[src/rtl/max_pool_1_pkg.sv]
// Geometry, BRAM constants and FSM encoding shared by the pool-1 stage
// and the max_16 comparator (which pool-2 also reuses).
package max_pool_1_pkg;
    localparam int DATA_SIZE    = 16;
    localparam int CONV1_DEEP   = 6;
    localparam int CONV1_OUTPUT = 28;
    localparam int POOL1_SIZE   = 2;
    localparam int POOL1_OUTPUT = CONV1_OUTPUT / POOL1_SIZE;

    localparam int CONV_ADDR_W = 13;
    localparam int POOL_ADDR_W = 11;

    localparam logic [CONV_ADDR_W-1:0] CONV1_RESULT_BASE = '0;
    localparam logic [POOL_ADDR_W-1:0] POOL1_RESULT_BASE = '0;

    // Every BRAM access owns a fixed 4-cycle slot: issue, two waits, capture.
    localparam int BRAM_CIRCLE = 4;

    localparam logic [CONV_ADDR_W-1:0] CONV_MAP_WORDS = CONV_ADDR_W'(CONV1_OUTPUT * CONV1_OUTPUT);
    localparam logic [CONV_ADDR_W-1:0] CONV_ROW_WORDS = CONV_ADDR_W'(CONV1_OUTPUT);
    localparam logic [POOL_ADDR_W-1:0] POOL_MAP_WORDS = POOL_ADDR_W'(POOL1_OUTPUT * POOL1_OUTPUT);
    localparam logic [POOL_ADDR_W-1:0] POOL_ROW_WORDS = POOL_ADDR_W'(POOL1_OUTPUT);

    typedef enum logic [4:0] {
        S_IDLE        = 5'b00001,
        S_CHECK       = 5'b00010,
        S_LOAD_WINDOW = 5'b00100,
        S_STORE       = 5'b01000,
        S_DONE        = 5'b10000
    } state_t;
endpackage

[src/rtl/max_pool_1_max16.sv]
// Combinational signed max of two words; on a tie the first operand is kept.
module max_16
    import max_pool_1_pkg::*;
(
    input  logic signed [DATA_SIZE-1:0] i_keep,
    input  logic signed [DATA_SIZE-1:0] i_cand,
    output logic signed [DATA_SIZE-1:0] o_max
);
    assign o_max = (i_cand > i_keep) ? i_cand : i_keep;
endmodule

[src/rtl/max_pool_1.sv]
// 2x2 stride-2 max pooling of the 6x28x28 conv-1 maps into 6x14x14 results,
// one BRAM read or write slot of four cycles at a time.
module max_pool_1
    import max_pool_1_pkg::*;
(
    input  logic                   clk,
    input  logic                   rst,
    input  logic                   pool_1_en,
    input  logic [DATA_SIZE-1:0]   conv_result_bram_douta,
    output logic                   conv_result_bram_ena,
    output logic [CONV_ADDR_W-1:0] conv_result_bram_addra,
    output logic                   pool_result_bram_ena,
    output logic                   pool_result_bram_wea,
    output logic [POOL_ADDR_W-1:0] pool_result_bram_addra,
    output logic [DATA_SIZE-1:0]   pool_result_bram_dina,
    output logic                   pool_1_finish
);
    localparam logic [2:0] CH_END      = 3'(CONV1_DEEP);
    localparam logic [3:0] POS_LAST    = 4'(POOL1_OUTPUT - 1);
    localparam logic [1:0] CNT_LAST    = 2'(POOL1_SIZE * POOL1_SIZE - 1);
    localparam logic [1:0] CIRCLE_LAST = 2'(BRAM_CIRCLE - 1);

    state_t r_state, w_state_nxt;
    logic [2:0] r_channel, w_channel_nxt;
    logic [3:0] r_row, w_row_nxt, r_column, w_column_nxt;
    logic [1:0] r_count, w_count_nxt, r_circle, w_circle_nxt;
    logic signed [DATA_SIZE-1:0] r_max, w_max_nxt, w_max, w_douta;
    logic r_rd_ena, w_rd_ena_nxt, r_wr_ena, w_wr_ena_nxt, r_wr_wea, w_wr_wea_nxt;
    logic r_finish, w_finish_nxt;
    logic [CONV_ADDR_W-1:0] r_rd_addr, w_rd_addr_nxt, w_rd_addr, w_in_row, w_in_col;
    logic [POOL_ADDR_W-1:0] r_wr_addr, w_wr_addr_nxt, w_wr_addr;
    logic [DATA_SIZE-1:0]   r_wr_data, w_wr_data_nxt;

    assign w_douta = signed'(conv_result_bram_douta);

    max_16 u_max_16 (
        .i_keep (r_max),
        .i_cand (w_douta),
        .o_max  (w_max)
    );

    // count[1] selects the window row (dy), count[0] the window column (dx).
    assign w_in_row  = {8'd0, r_row, 1'b0} + {12'd0, r_count[1]};
    assign w_in_col  = {8'd0, r_column, 1'b0} + {12'd0, r_count[0]};
    assign w_rd_addr = CONV1_RESULT_BASE + {10'd0, r_channel} * CONV_MAP_WORDS
                     + w_in_row * CONV_ROW_WORDS + w_in_col;
    assign w_wr_addr = POOL1_RESULT_BASE + {8'd0, r_channel} * POOL_MAP_WORDS
                     + {7'd0, r_row} * POOL_ROW_WORDS + {7'd0, r_column};

    always_ff @(posedge clk) begin
        if (rst) r_state <= S_IDLE;
        else     r_state <= w_state_nxt;
    end

    always_comb begin
        w_state_nxt = r_state;
        case (r_state)
            S_IDLE:        if (pool_1_en) w_state_nxt = S_CHECK;
            S_CHECK:       if (pool_1_en) w_state_nxt = (r_channel == CH_END) ? S_DONE : S_LOAD_WINDOW;
            S_LOAD_WINDOW: if (pool_1_en && r_circle == CIRCLE_LAST && r_count == CNT_LAST)
                               w_state_nxt = S_STORE;
            S_STORE:       if (pool_1_en && r_circle == CIRCLE_LAST) w_state_nxt = S_CHECK;
            S_DONE:        if (!pool_1_en) w_state_nxt = S_IDLE;
            default:       w_state_nxt = S_IDLE;
        endcase
    end

    // NOTE: every *_nxt starts from a hold default so no path through the case can infer a latch.
    always_comb begin
        w_channel_nxt = r_channel;  w_row_nxt    = r_row;     w_column_nxt = r_column;
        w_count_nxt   = r_count;    w_circle_nxt = r_circle;  w_max_nxt    = r_max;
        w_rd_ena_nxt  = r_rd_ena;   w_rd_addr_nxt = r_rd_addr;
        w_wr_ena_nxt  = r_wr_ena;   w_wr_wea_nxt = r_wr_wea;
        w_wr_addr_nxt = r_wr_addr;  w_wr_data_nxt = r_wr_data;
        w_finish_nxt  = r_finish;
        case (r_state)
            S_IDLE: if (pool_1_en) begin
                w_channel_nxt = '0; w_row_nxt = '0; w_column_nxt = '0;
                w_count_nxt   = '0; w_circle_nxt = '0; w_finish_nxt = 1'b0;
            end
            S_CHECK: if (pool_1_en) begin
                if (r_channel == CH_END) begin
                    w_rd_ena_nxt = 1'b0; w_wr_ena_nxt = 1'b0; w_wr_wea_nxt = 1'b0;
                    w_finish_nxt = 1'b1;
                end else begin
                    w_count_nxt = '0; w_circle_nxt = '0;
                end
            end
            S_LOAD_WINDOW: if (pool_1_en) begin
                w_circle_nxt = r_circle + 2'd1;
                if (r_circle == '0) begin
                    w_rd_ena_nxt  = 1'b1;
                    w_rd_addr_nxt = w_rd_addr;
                end
                if (r_circle == CIRCLE_LAST) begin
                    w_max_nxt   = (r_count == '0) ? w_douta : w_max;
                    w_count_nxt = r_count + 2'd1;
                    if (r_count == CNT_LAST) w_rd_ena_nxt = 1'b0;
                end
            end
            S_STORE: if (pool_1_en) begin
                w_circle_nxt = r_circle + 2'd1;
                if (r_circle == '0) begin
                    w_wr_ena_nxt  = 1'b1; w_wr_wea_nxt = 1'b1;
                    w_wr_addr_nxt = w_wr_addr;
                    w_wr_data_nxt = r_max;
                end
                if (r_circle == CIRCLE_LAST) begin
                    w_wr_ena_nxt = 1'b0; w_wr_wea_nxt = 1'b0;
                    if (r_column == POS_LAST) begin
                        w_column_nxt = '0;
                        if (r_row == POS_LAST) begin
                            w_row_nxt     = '0;
                            w_channel_nxt = r_channel + 3'd1;
                        end else begin
                            w_row_nxt = r_row + 4'd1;
                        end
                    end else begin
                        w_column_nxt = r_column + 4'd1;
                    end
                end
            end
            S_DONE: if (!pool_1_en) w_finish_nxt = 1'b0;
            default: begin
                w_rd_ena_nxt = 1'b0; w_wr_ena_nxt = 1'b0; w_wr_wea_nxt = 1'b0;
            end
        endcase
    end

    // NOTE: state registers take <= so all of them update from the same pre-edge values.
    always_ff @(posedge clk) begin
        if (rst) begin
            r_channel <= '0; r_row <= '0; r_column <= '0; r_count <= '0; r_circle <= '0;
            r_max     <= '0; r_rd_ena <= 1'b0; r_rd_addr <= '0;
            r_wr_ena  <= 1'b0; r_wr_wea <= 1'b0; r_wr_addr <= '0; r_wr_data <= '0;
            r_finish  <= 1'b0;
        end else begin
            r_channel <= w_channel_nxt; r_row <= w_row_nxt; r_column <= w_column_nxt;
            r_count   <= w_count_nxt;   r_circle <= w_circle_nxt; r_max <= w_max_nxt;
            r_rd_ena  <= w_rd_ena_nxt;  r_rd_addr <= w_rd_addr_nxt;
            r_wr_ena  <= w_wr_ena_nxt;  r_wr_wea <= w_wr_wea_nxt;
            r_wr_addr <= w_wr_addr_nxt; r_wr_data <= w_wr_data_nxt;
            r_finish  <= w_finish_nxt;
        end
    end

    assign conv_result_bram_ena   = r_rd_ena;
    assign conv_result_bram_addra = r_rd_addr;
    assign pool_result_bram_ena   = r_wr_ena;
    assign pool_result_bram_wea   = r_wr_wea;
    assign pool_result_bram_addra = r_wr_addr;
    assign pool_result_bram_dina  = r_wr_data;
    assign pool_1_finish          = r_finish;
endmodule
[config.mk]
export PLATFORM = asap7
export DESIGN_NAME = max_pool_1
export DESIGN_NICKNAME = d
export VERILOG_FILES = /design/src/rtl/max_pool_1_pkg.sv /design/src/rtl/max_pool_1_max16.sv /design/src/rtl/max_pool_1.sv
export SDC_FILE = /design/constraint.sdc
export NUM_CORES = 1
export LEC_CHECK = 0
export BUFFER_PORTS_ARGS = -buffer_cell BUFx2_ASAP7_75t_R
export CELL_PAD_IN_SITES_DETAIL_PLACEMENT = 1
export CELL_PAD_IN_SITES_GLOBAL_PLACEMENT = 1
export CORE_ASPECT_RATIO = 0.7
export CORE_MARGIN = 1
export CORE_UTILIZATION = 35
export CORNER = BC
export DETAILED_ROUTE_END_ITERATION = 6
export PLACE_DENSITY_LB_ADDON = 0.12
export SLEW_MARGIN = 20
export SYNTH_ARGS = -nofsm -noshare
export SYNTH_HDL_FRONTEND = slang
export SYNTH_HIERARCHICAL = 1
export SYNTH_MINIMUM_KEEP_SIZE = 0
export SYNTH_SLANG_ARGS = --single-unit
[constraint.sdc]
# times in ps, capacitances in fF
create_clock -name clk -period 540 [get_ports clk]
set_input_delay 162 -clock clk [delete_from_list [all_inputs] [get_ports clk]]
set_output_delay 162 -clock clk [all_outputs]
set_load 5 [all_outputs]
==> results of run 1 <==
how the worst max path moves through the flow:
stage,start,to,slack (ps),cells after the start
2_1_floorplan,r_row[1],conv_result_bram_addra[11],83,13
6_report,r_row[2],conv_result_bram_addra[11],39,13
4_1_cts,r_row[2],conv_result_bram_addra[11],38,13
3_5_place_dp,r_row[2],conv_result_bram_addra[11],37,13
3_3_place_gp,r_row[2],conv_result_bram_addra[11],46,13
5_1_grt,r_row[2],conv_result_bram_addra[11],14,13
tightest hold or removal path, cell delays in order (launching register included):
cell	delay (ps)
DFFHQNx1	39
AO21x1	14
AOI21x1	6
layer usage:
layer | GRT usage | vias up
M5 | 0.0161 | 0
M1 | - | 2490
M4 | 0.0240 | 47
M6 | 0 | 0
M2 | 0.210 | 3625
M3 | 0.142 | 289
M7 | 0 | -
area by class of cell:
type                    instances  area, um2  area share
well taps                      94       2.74      0.0306
flip-flops and latches         79       23.0       0.257
repair buffers                 69       5.19      0.0580
inverters                     120       5.28      0.0589
clock inverters                 7      0.583     0.00651
clock buffers                   9      0.919      0.0103
multi-input cells             471       51.8       0.578
sequential cells by signal (all words and copies together) (netlist names):
register                cells
pool_result_bram_dina      16
pool_1_finish               1
pool_result_bram_wea        1
conv_result_bram_ena        1
r_channel                   3
conv_result_bram_addra     13
r_max                      16
r_column                    4
r_circle                    2
r_state                     5
r_count                     2
pool_result_bram_addra     11
r_row                       4
synth_stat cells, types with 6 or more instances:
cell	number	share of area
XOR2x2	10	0.019
DFFHQNx1	79	0.28
OR4x1	15	0.018
MAJx2	11	0.017
INVx1	118	0.062
AO21x1	70	0.073
OA211x2	67	0.093
OAI21x1	8	0.011
OA21x2	41	0.050
XNOR2x2	28	0.054
AND2x2	19	0.020
FAx1	10	0.024
AND3x1	25	0.026
NAND2x1	49	0.051
AO21x2	10	0.012
OR3x1	19	0.020
BUFx2	41	0.036
OR2x2	11	0.011
AOI21x1	12	0.017
AND4x1	6	0.0073
NOR2x1	20	0.021
power groups by stage:
stage	Combinational (mW)	Clock, mW	Sequential [mW]
after detailed placement	0.256	0	0.277
after floorplan	0.225	0	0.272
final	0.256	0.139	0.268
after global placement	0.254	0	0.276
after global routing	0.269	0.148	0.269
after CTS	0.256	0.142	0.267
logic make-up after synthesis:
family                     Yosys count  share of synthesized area
and+or+nand+nor                    181                      0.202
buffers and inverters              167                      0.107
adders and majority gates           21                     0.0416
AOI/OAI and AO/OA                  230                      0.300
xor gates and xnor gates            39                     0.0748
DFF                                 79                      0.275
per-stage QoR:
step                area [um2]  setup WS, ps   util  instances
floorplan                 83.8          83.3      -        717
finish                    89.5          38.6  0.383        849
global route              89.5          13.5  0.383        849
CTS                       89.5          38.2  0.383        849
global placement          88.0          45.6  0.377        833
detailed placement        88.0          36.8  0.377        833
==> flow_summary_export.csv, run 1 <==
group,metric,value,unit
sta,drv_slew,0,
synth,syn_inst,717,
critical_path,cp_common_cell,"FAx1",
sta,setup_viol,0,
global_route,grt_pass1_vias,6035,
synth,syn_avg_cell_area,0.117,um2
detailed_routing,drt_wl_total,2010,um
sta,hold_viol_final,0,
sta,fin_skew,3.27,ps
die,die-height,14.9,um
critical_path,reg2reg_setup_slack,39,ps
critical_path,critPathTopFamily,"adder cells",
cts,cts_made_buffers,9,
critical_path,crit_path_start_kind,"flop",
critical_path,path_max_fanout,10,
sta,post-route-period-util,0.929,
critical_path,end_kind,"flop",
cts,hold_buffers,0,
run_status,status,"complete, no violations",
cts,cts_tree,"done",
power_and_ir_drop,p_leak,63.4,nW
synth,netlist_area,83.8,um2
die,num_io_pins,63,
sta,relSlewSlack,0.323,
synth,synth_async_sr_flop_share,0,
min_path,hold_path.class,"flop to flop",
critical_path,r2r-end,"conv_result_bram_addra[11]",
sta,rsz0062_at_grt,"false",
critical_path,worst-path-buf-inv,2,
cts,ctsLongestPathBuffers,2,
power_and_ir_drop,fin_total_pwr,0.663,mW
synth,seq_area_frac_synth,0.275,
critical_path,slowest_delay,79,ps
power_and_ir_drop,p_clk_frac,0.210,
detailed_routing,drt-m2-wl,962,um
global_route,grt_pass1_wl,3120,um
cts,cts_sinks,79,
detailed_routing,drc,0,
min_path,holdPathStages,2,
layout,nNetsFinal,779,
detailed_routing,drt_iter0_markers,180,
detailed_routing,wire_per_inst,2.37,um
detailed_routing,routed-via-count,6451,
power_and_ir_drop,power_switching,0.253,mW
die,fp-row-count,47,
cts,path_clk_slew,22,ps
critical_path,r2r_cells,13,
power_and_ir_drop,p_int,0.410,mW
power_and_ir_drop,netSwitchingFraction,0.381,
cts,clockRootBuffer,"BUFx4",
power_and_ir_drop,comb_power_share,0.386,
power_and_ir_drop,seq_power_share,0.404,
global_route,grt_usage,0.0801,
critical_path,worstReg2RegStart,"r_row[2]",
die,die_width,20.5,um
detailed_routing,firstDrtPassIters,4,
critical_path,critPathSlowestCell,"FAx1",
cts,cts-resized-gates,0,
layout,layout_commonest_cell,"INVx1",
layout,n_antenna_cell,0,
detailed_routing,route.m4.wl,135,um
flow_run,maxCapViolCount,0,
layout,drive_gt1_frac,0.391,
detailed_routing,dr_wl_m3,864,um
synth,yosys_most_used_dff,"DFFHQNx1",
detailed_routing,ant_nets,0,
sta,tns,0,ps
synth,ys_seq_elements,79,
detailed_routing,vias_per_cell,7.60,
critical_path,cp_data_arrival_time,545,ps
synth,synthesis.nets,746,
min_path,worstHoldEndpoint,"conv_result_bram_addra[9]",
synth,synthDistinctLibCells,43,
critical_path,cp.required,583,ps
sta,fin_crit,501,ps
global_route,overflow,0,
critical_path,crit_type,"flop to flop",
die,initial_utilization,0.358,
layout,syn_to_final_growth,6.89,%
placed_design,dp.final_hpwl,1440,um
cts,post-cts-setup-buffer-count,0,
layout,fillers,1455,
cts,clk_latency,50,ps
power_and_ir_drop,vdd_ir_drop_max,1.96,mV
min_path,hp-start,"conv_result_bram_addra[9]",
cts,htree_levels,3,
die,core,234,um2
placed_design,gp_congestion,0.544,
global_route,grt_max_degree,49,
critical_path,path_cells,"FAx1 -> OA211x2 -> AOI21x1 -> FAx1 -> INVx1 -> FAx1 -> INVx1 -> AO21x1 -> OA21x2 -> OR5x1 -> NAND3x1 -> AO211x2 -> OA211x2",
die,dieArea,306,um2
power_and_ir_drop,powerDensity,7400,nW/um2
placed_design,portBuffers,62,
sta,max_freq,1990,MHz
layout,mostFrequentLayoutCells,"INVx1, DFFHQNx1, AO21x1",
sta,hold_ws,45.8,ps
synth,synth_warnings,33,
sta,tightestPinTransition,217,ps
detailed_routing,dr.max_layer_used,"M5",
Note: power is estimated with default switching activity, not from simulation.
==> run 2, diff against run 1 <==
--- a/config.mk
+++ b/config.mk
@@ -13,7 +13,7 @@
 export CORE_UTILIZATION = 35
 export CORNER = BC
 export DETAILED_ROUTE_END_ITERATION = 6
-export PLACE_DENSITY_LB_ADDON = 0.12
+export PLACE_DENSITY = 0.73
 export SLEW_MARGIN = 20
 export SYNTH_ARGS = -nofsm -noshare
 export SYNTH_HDL_FRONTEND = slang
==> run 2 against run 1 <==
Clock power rose by 47%. Highest routed layer unchanged. Count of clock-buffer cells in the layout up 5. Hold slack better by 0.53 ps. Final cell count is 0.24% higher. Setup slack better by 33 ps. Critical endpoint unchanged. Largest power group unchanged.
==> flow_summary_export.csv, run 2 (synthesis gave the netlist of run 1 again) <==
group,metric,value,unit
detailed_routing,drt_wl_total,1900,um
power_and_ir_drop,seq_power_share,0.367,
cts,htree_levels,3,
detailed_routing,drc,0,
critical_path,r2r-end,"conv_result_bram_addra[11]",
sta,hold_viol_final,0,
critical_path,path_max_fanout,5,
die,die_width,20.5,um
detailed_routing,routed-via-count,6355,
global_route,grt_max_degree,34,
detailed_routing,wire_per_inst,2.23,um
min_path,hold_path.class,"flop to flop",
sta,fin_skew,3.16,ps
sta,drv_slew,0,
die,initial_utilization,0.358,
sta,tns,0,ps
sta,max_freq,2130,MHz
sta,tightestPinTransition,214,ps
cts,post-cts-setup-buffer-count,0,
placed_design,portBuffers,62,
power_and_ir_drop,p_int,0.480,mW
die,num_io_pins,63,
die,die-height,14.9,um
power_and_ir_drop,comb_power_share,0.352,
critical_path,crit_path_start_kind,"flop",
cts,cts_made_buffers,9,
power_and_ir_drop,power_switching,0.249,mW
layout,fillers,1478,
cts,cts_sinks,79,
sta,relSlewSlack,0.332,
power_and_ir_drop,p_clk_frac,0.280,
cts,cts-resized-gates,0,
critical_path,end_kind,"flop",
global_route,grt_usage,0.0751,
critical_path,cp-startpoint,"r_row[1]",
power_and_ir_drop,netSwitchingFraction,0.342,
detailed_routing,firstDrtPassIters,4,
power_and_ir_drop,vdd_ir_drop_max,2.20,mV
run_status,status,"complete, no violations",
critical_path,r2r_cells,13,
layout,mostFrequentLayoutCells,"INVx1, DFFHQNx1, AO21x1",
cts,path_clk_slew,21,ps
die,fp-row-count,47,
critical_path,endpoint,"conv_result_bram_addra[11]",
sta,rsz0062_at_grt,"false",
cts,ctsLongestPathBuffers,2,
placed_design,gp_congestion,0.571,
critical_path,crit_type,"flop to flop",
sta,setup_viol,0,
critical_path,worstReg2RegStart,"r_row[1]",
critical_path,cp.required,583,ps
die,core,234,um2
layout,drive_gt1_frac,0.392,
power_and_ir_drop,p_leak,64.7,nW
detailed_routing,vias_per_cell,7.47,
placed_design,dp.final_hpwl,1380,um
sta,post-route-period-util,0.868,
sta,fin_crit,469,ps
die,dieArea,306,um2
flow_run,maxCapViolCount,0,
detailed_routing,drt_iter0_markers,174,
cts,hold_buffers,0,
critical_path,reg2reg_setup_slack,71,ps
global_route,grt_pass1_vias,5691,
power_and_ir_drop,powerDensity,8040,nW/um2
layout,n_antenna_cell,0,
layout,nNetsFinal,781,
global_route,grt_pass1_wl,2940,um
layout,syn_to_final_growth,8.27,%
global_route,overflow,0,
detailed_routing,ant_nets,0,
cts,clk_latency,49,ps
cts,clockRootBuffer,"BUFx4",
layout,final_core_util,0.388,
cts,cts_tree,"done",
critical_path,cp_data_arrival_time,512,ps
layout,layout_commonest_cell,"INVx1",
## run 2: cell types whose count changed in the layout (fill, tap and decap cells not counted)
cell    delta
INVx6      -1
INVx3      -3
BUFx3      +2
BUFx2      +1
BUFx12     +2
INVx5      -1
BUFx24     +2
## run 2: worst min path at each step
stage,startpoint,to,slack [ps],cells past startpoint
after floorplan,conv_result_bram_addra[7],conv_result_bram_addra[7],44,2
after global placement,conv_result_bram_addra[9],conv_result_bram_addra[9],45,2
after detailed placement,conv_result_bram_addra[7],conv_result_bram_addra[7],46,2
after CTS,conv_result_bram_addra[9],conv_result_bram_addra[9],47,2
after global routing,conv_result_bram_addra[7],conv_result_bram_addra[7],49,2
final,conv_result_bram_addra[9],conv_result_bram_addra[9],46,2
## run 2: through the flow
step / std cells / instance area, um2 / setup slack, ps / power, mW / hold WS (ps)
global route: 851 / 90.7 / 45.5 / 0.751 / 49.0
global placement: 835 / 88.2 / 74.4 / 0.531 / 45.4
CTS: 851 / 90.7 / 66.7 / 0.730 / 46.5
floorplan: 717 / 83.8 / 83.3 / 0.497 / 43.9
finish: 851 / 90.7 / 71.1 / 0.729 / 46.4
detailed placement: 835 / 88.2 / 63.0 / 0.532 / 46.2
## run 2: final cells by class
cell class | count | area (um2) | share of cell area
timing repair buffer | 71 | 5.37 | 0.0592
multi-input combinational | 471 | 51.8 | 0.571
inverter | 120 | 5.28 | 0.0582
clock buffer | 14 | 2.33 | 0.0257
sequential | 79 | 23.0 | 0.254
clock inverter | 2 | 0.146 | 0.00161
tap | 94 | 2.74 | 0.0302
## run 2: per-layer routing
metal,wire length (um),part of all wire,track usage
M2,904,0.48,0.209
M4,176,0.093,0.0231
M5,44,0.023,0.0168
M3,773,0.41,0.122
M7,0,0,0
M6,0,0,0
## run 2: worst max-delay path, stage by stage (launching register included)
cell and delay (ps):
DFFHQNx1 47, FAx1 69, OA211x2 49, AOI21x1 23, FAx1 52, INVx1 26, FAx1 46, INVx1 15
AO21x1 20, OA21x2 24, OR5x1 35, NAND3x1 15, AO211x2 21, OA211x2 19
## run 2: power by group through the flow
stage	clock, mW	combinational, mW	sequential, mW
floorplan	0	0.225	0.272
global placement	0	0.254	0.277
finish	0.205	0.257	0.268
CTS	0.206	0.256	0.268
detailed placement	0	0.255	0.277
global route	0.213	0.268	0.269
==> run 3, diff against run 2 <==
--- a/config.mk
+++ b/config.mk
@@ -17,6 +17,4 @@
 export SLEW_MARGIN = 20
 export SYNTH_ARGS = -nofsm -noshare
 export SYNTH_HDL_FRONTEND = slang
-export SYNTH_HIERARCHICAL = 1
-export SYNTH_MINIMUM_KEEP_SIZE = 0
 export SYNTH_SLANG_ARGS = --single-unit
==> run 3 against run 2 <==
Hold slack got worse by 2.9 ps. Setup slack got worse by 4.4 ps. Utilization decreased by 0.10 points. Fmax decreased by 0.93%. Sequential share of layout area increased by 1.3 points. Count of clock-buffer cells in the layout decreased by 4. Highest routed layer unchanged. Non-clock buffer count increased by 1. Synthesized area decreased by 5.2%. Sequential power decreased by 9.3%. Largest power group unchanged. Critical path type unchanged. Critical path depth increased by 1. Register-to-register slack got worse by 4 ps. Clock power decreased by 23%.
==> flow_summary_export.csv, run 3 <==
group,metric,value,unit
run_status,status,"complete, no violations",
global_route,overflow,0,
die,num_io_pins,63,
critical_path,r2r_cells,14,
layout,n_antenna_cell,0,
placed_design,post-place-ws,58.3,ps
critical_path,cp_common_cell,"INVx1",
die,fp-row-count,46,
detailed_routing,vias_per_cell,7.60,
power_and_ir_drop,p_leak,60.6,nW
synth,synth_common_cells,"INVx1, DFFHQNx1, AO21x1",
cts,ctsLongestPathBuffers,2,
placed_design,dp.final_hpwl,1400,um
detailed_routing,route.m4.wl,147,um
layout,multiInputGateArea,48.4,um2
critical_path,cp.required,591,ps
sta,tightestPinTransition,125,ps
synth,synth_most_common_cell,"INVx1",
critical_path,end_kind,"flop",
power_and_ir_drop,powerDensity,6070,nW/um2
cts,clk_latency,51,ps
layout,mostFrequentLayoutCells,"INVx1, DFFHQNx1, AO21x1",
cts,htree_levels,3,
synth,synth_warnings,1,
detailed_routing,dr_wl_m3,843,um
layout,seqCellArea,23.0,um2
synth,yosys_most_used_dff,"DFFHQNx1",
synth,ys_seq_elements,79,
sta,rsz0062_at_grt,"false",
min_path,worstHoldEndpoint,"conv_result_bram_addra[12]",
critical_path,reg2reg_setup_slack,67,ps
critical_path,worstReg2RegStart,"r_row[2]",
sta,drv_slew,0,
detailed_routing,drt-m2-wl,828,um
global_route,grt_pass1_vias,5716,
synth,syn_inst,655,
critical_path,cp_data_arrival_time,524,ps
die,initial_utilization,0.357,
cts,clockRootBuffer,"BUFx4",
synth,netlist_area,79.4,um2
detailed_routing,firstDrtPassIters,3,
synth,yosys.area.top_type,"DFFHQNx1",
layout,nNetsFinal,726,
synth,yosysTopAreaCellShare,0.290,
sta,fin_crit,473,ps
critical_path,path_cells,"INVx1 -> FAx1 -> INVx1 -> OA211x2 -> AO21x1 -> INVx1 -> FAx1 -> INVx1 -> FAx1 -> AND2x2 -> AO21x1 -> AO21x1 -> AND5x1 -> AO221x2",
synth,seq_area_frac_synth,0.290,
cts,hold_buffers,0,
detailed_routing,ant_nets,0,
layout,syn_to_final_growth,8.56,%
die,die_width,20,um
min_path,holdPathStages,1,
die,dieArea,292,um2
die,die-height,14.6,um
detailed_routing,wire_per_inst,2.34,um
global_route,grt_pass1_wl,2940,um
synth,synth_async_sr_flop_share,0,
layout,drive_gt1_frac,0.382,
die,core,223,um2
synth,yosys-top-cells-area,"DFFHQNx1, OA211x2, AO21x1",
sta,max_freq,2110,MHz
cts,cts_sinks,79,
critical_path,slowest_delay,67,ps
synth,synthesis.nets,684,
min_path,hold_path.class,"flop to flop",
detailed_routing,drc,0,
critical_path,r2r-end,"conv_result_bram_addra[10]",
placed_design,portBuffers,62,
detailed_routing,routed-via-count,6035,
sta,relSlewSlack,0.610,
global_route,grt_max_degree,50,
detailed_routing,drt_wl_total,1860,um
cts,path_clk_slew,22,ps
min_path,hp-start,"conv_result_bram_addra[12]",
critical_path,crit_type,"flop to flop",
flow_run,maxCapViolCount,0,
cts,post-cts-setup-buffer-count,0,
critical_path,path_max_fanout,6,
cts,cts-resized-gates,0,
global_route,grt_usage,0.0780,
critical_path,crit_path_start_kind,"flop",
layout,layout_commonest_cell,"INVx1",
sta,post-route-period-util,0.876,
sta,fin_skew,4.97,ps
synth,syn_avg_cell_area,0.121,um2
sta,hold_viol_final,0,
sta,setup_viol,0,
power_and_ir_drop,vdd_ir_drop_max,1.82,mV
sta,setup_ws,66.7,ps
synth,synthDistinctLibCells,44,
detailed_routing,drt_iter0_markers,189,
placed_design,gp_congestion,0.562,
layout,fillers,1344,
cts,cts_made_buffers,9,
cts,cts_tree,"done",
sta,tns,0,ps
critical_path,critPathSlowestCell,"FAx1",
## run 3: area by class of cell
cell class                      instances  share of cell area
Clock buffer                           10              0.0134
Multi-Input combinational cell        433               0.561
Timing Repair Buffer                   72              0.0633
Sequential cell                        79               0.267
Inverter                              102              0.0538
Tap cell                               92              0.0311
Clock inverter                          6             0.00981
## run 3: where the power goes
part	switching [mW]	total, mW	internal (mW)
Sequential	0.00896	0.243	0.234
Clock	0.0947	0.157	0.0621
Combinational	0.0701	0.123	0.0529
Total	0.174	0.523	0.349
## run 3: worst max-delay path by stage
stage | startpoint | cells past startpoint | slack (ps) | to
floorplan | r_row[2] | 16 | 54 | conv_result_bram_addra[10]
global placement | r_row[2] | 14 | 76 | conv_result_bram_addra[10]
detailed placement | r_row[2] | 14 | 58 | conv_result_bram_addra[10]
CTS | r_row[2] | 14 | 64 | conv_result_bram_addra[10]
global route | r_row[2] | 14 | 48 | conv_result_bram_addra[10]
finish | r_row[2] | 14 | 67 | conv_result_bram_addra[10]
## run 3: through the flow
stage / hold slack, ps / power (mW) / instances / instance area, um2 / utilization
after floorplan: 40.6 / 0.356 / 655 / 79.4 / -
final: 43.4 / 0.523 / 794 / 86.2 / 0.387
after CTS: 43.6 / 0.525 / 794 / 86.2 / 0.387
after detailed placement: 42.5 / 0.375 / 778 / 84.2 / 0.378
after global placement: 43.0 / 0.373 / 778 / 84.2 / 0.378
after global routing: 45.2 / 0.537 / 794 / 86.2 / 0.387
## run 3: kinds of logic after synthesis
family | share of synthesized area
xor gates and xnor gates | 0.0828
adders and majority gates | 0.0406
and+or+nand+nor | 0.202
DFF | 0.290
buffers and inverters | 0.100
AOI/OAI and AO/OA | 0.284
## run 3: metal layers
metal,global-route usage,up-vias,share of wire
M1,-,2321,-
M2,0.192,3393,0.45
M3,0.147,274,0.45
M4,0.0248,47,0.079
M5,0.0154,0,0.021
M6,0,0,0
M7,0,-,0
## run 3: critical path, delay by kind of cell, from the launching register on
family,cells,cell delay [ps]
adder cells (fa/ha/maj),3,183
flip-flops,1,41
buffers and inverters,4,84
AO/OA/AOI/OAI,5,117
AND/OR/NAND/NOR,2,48
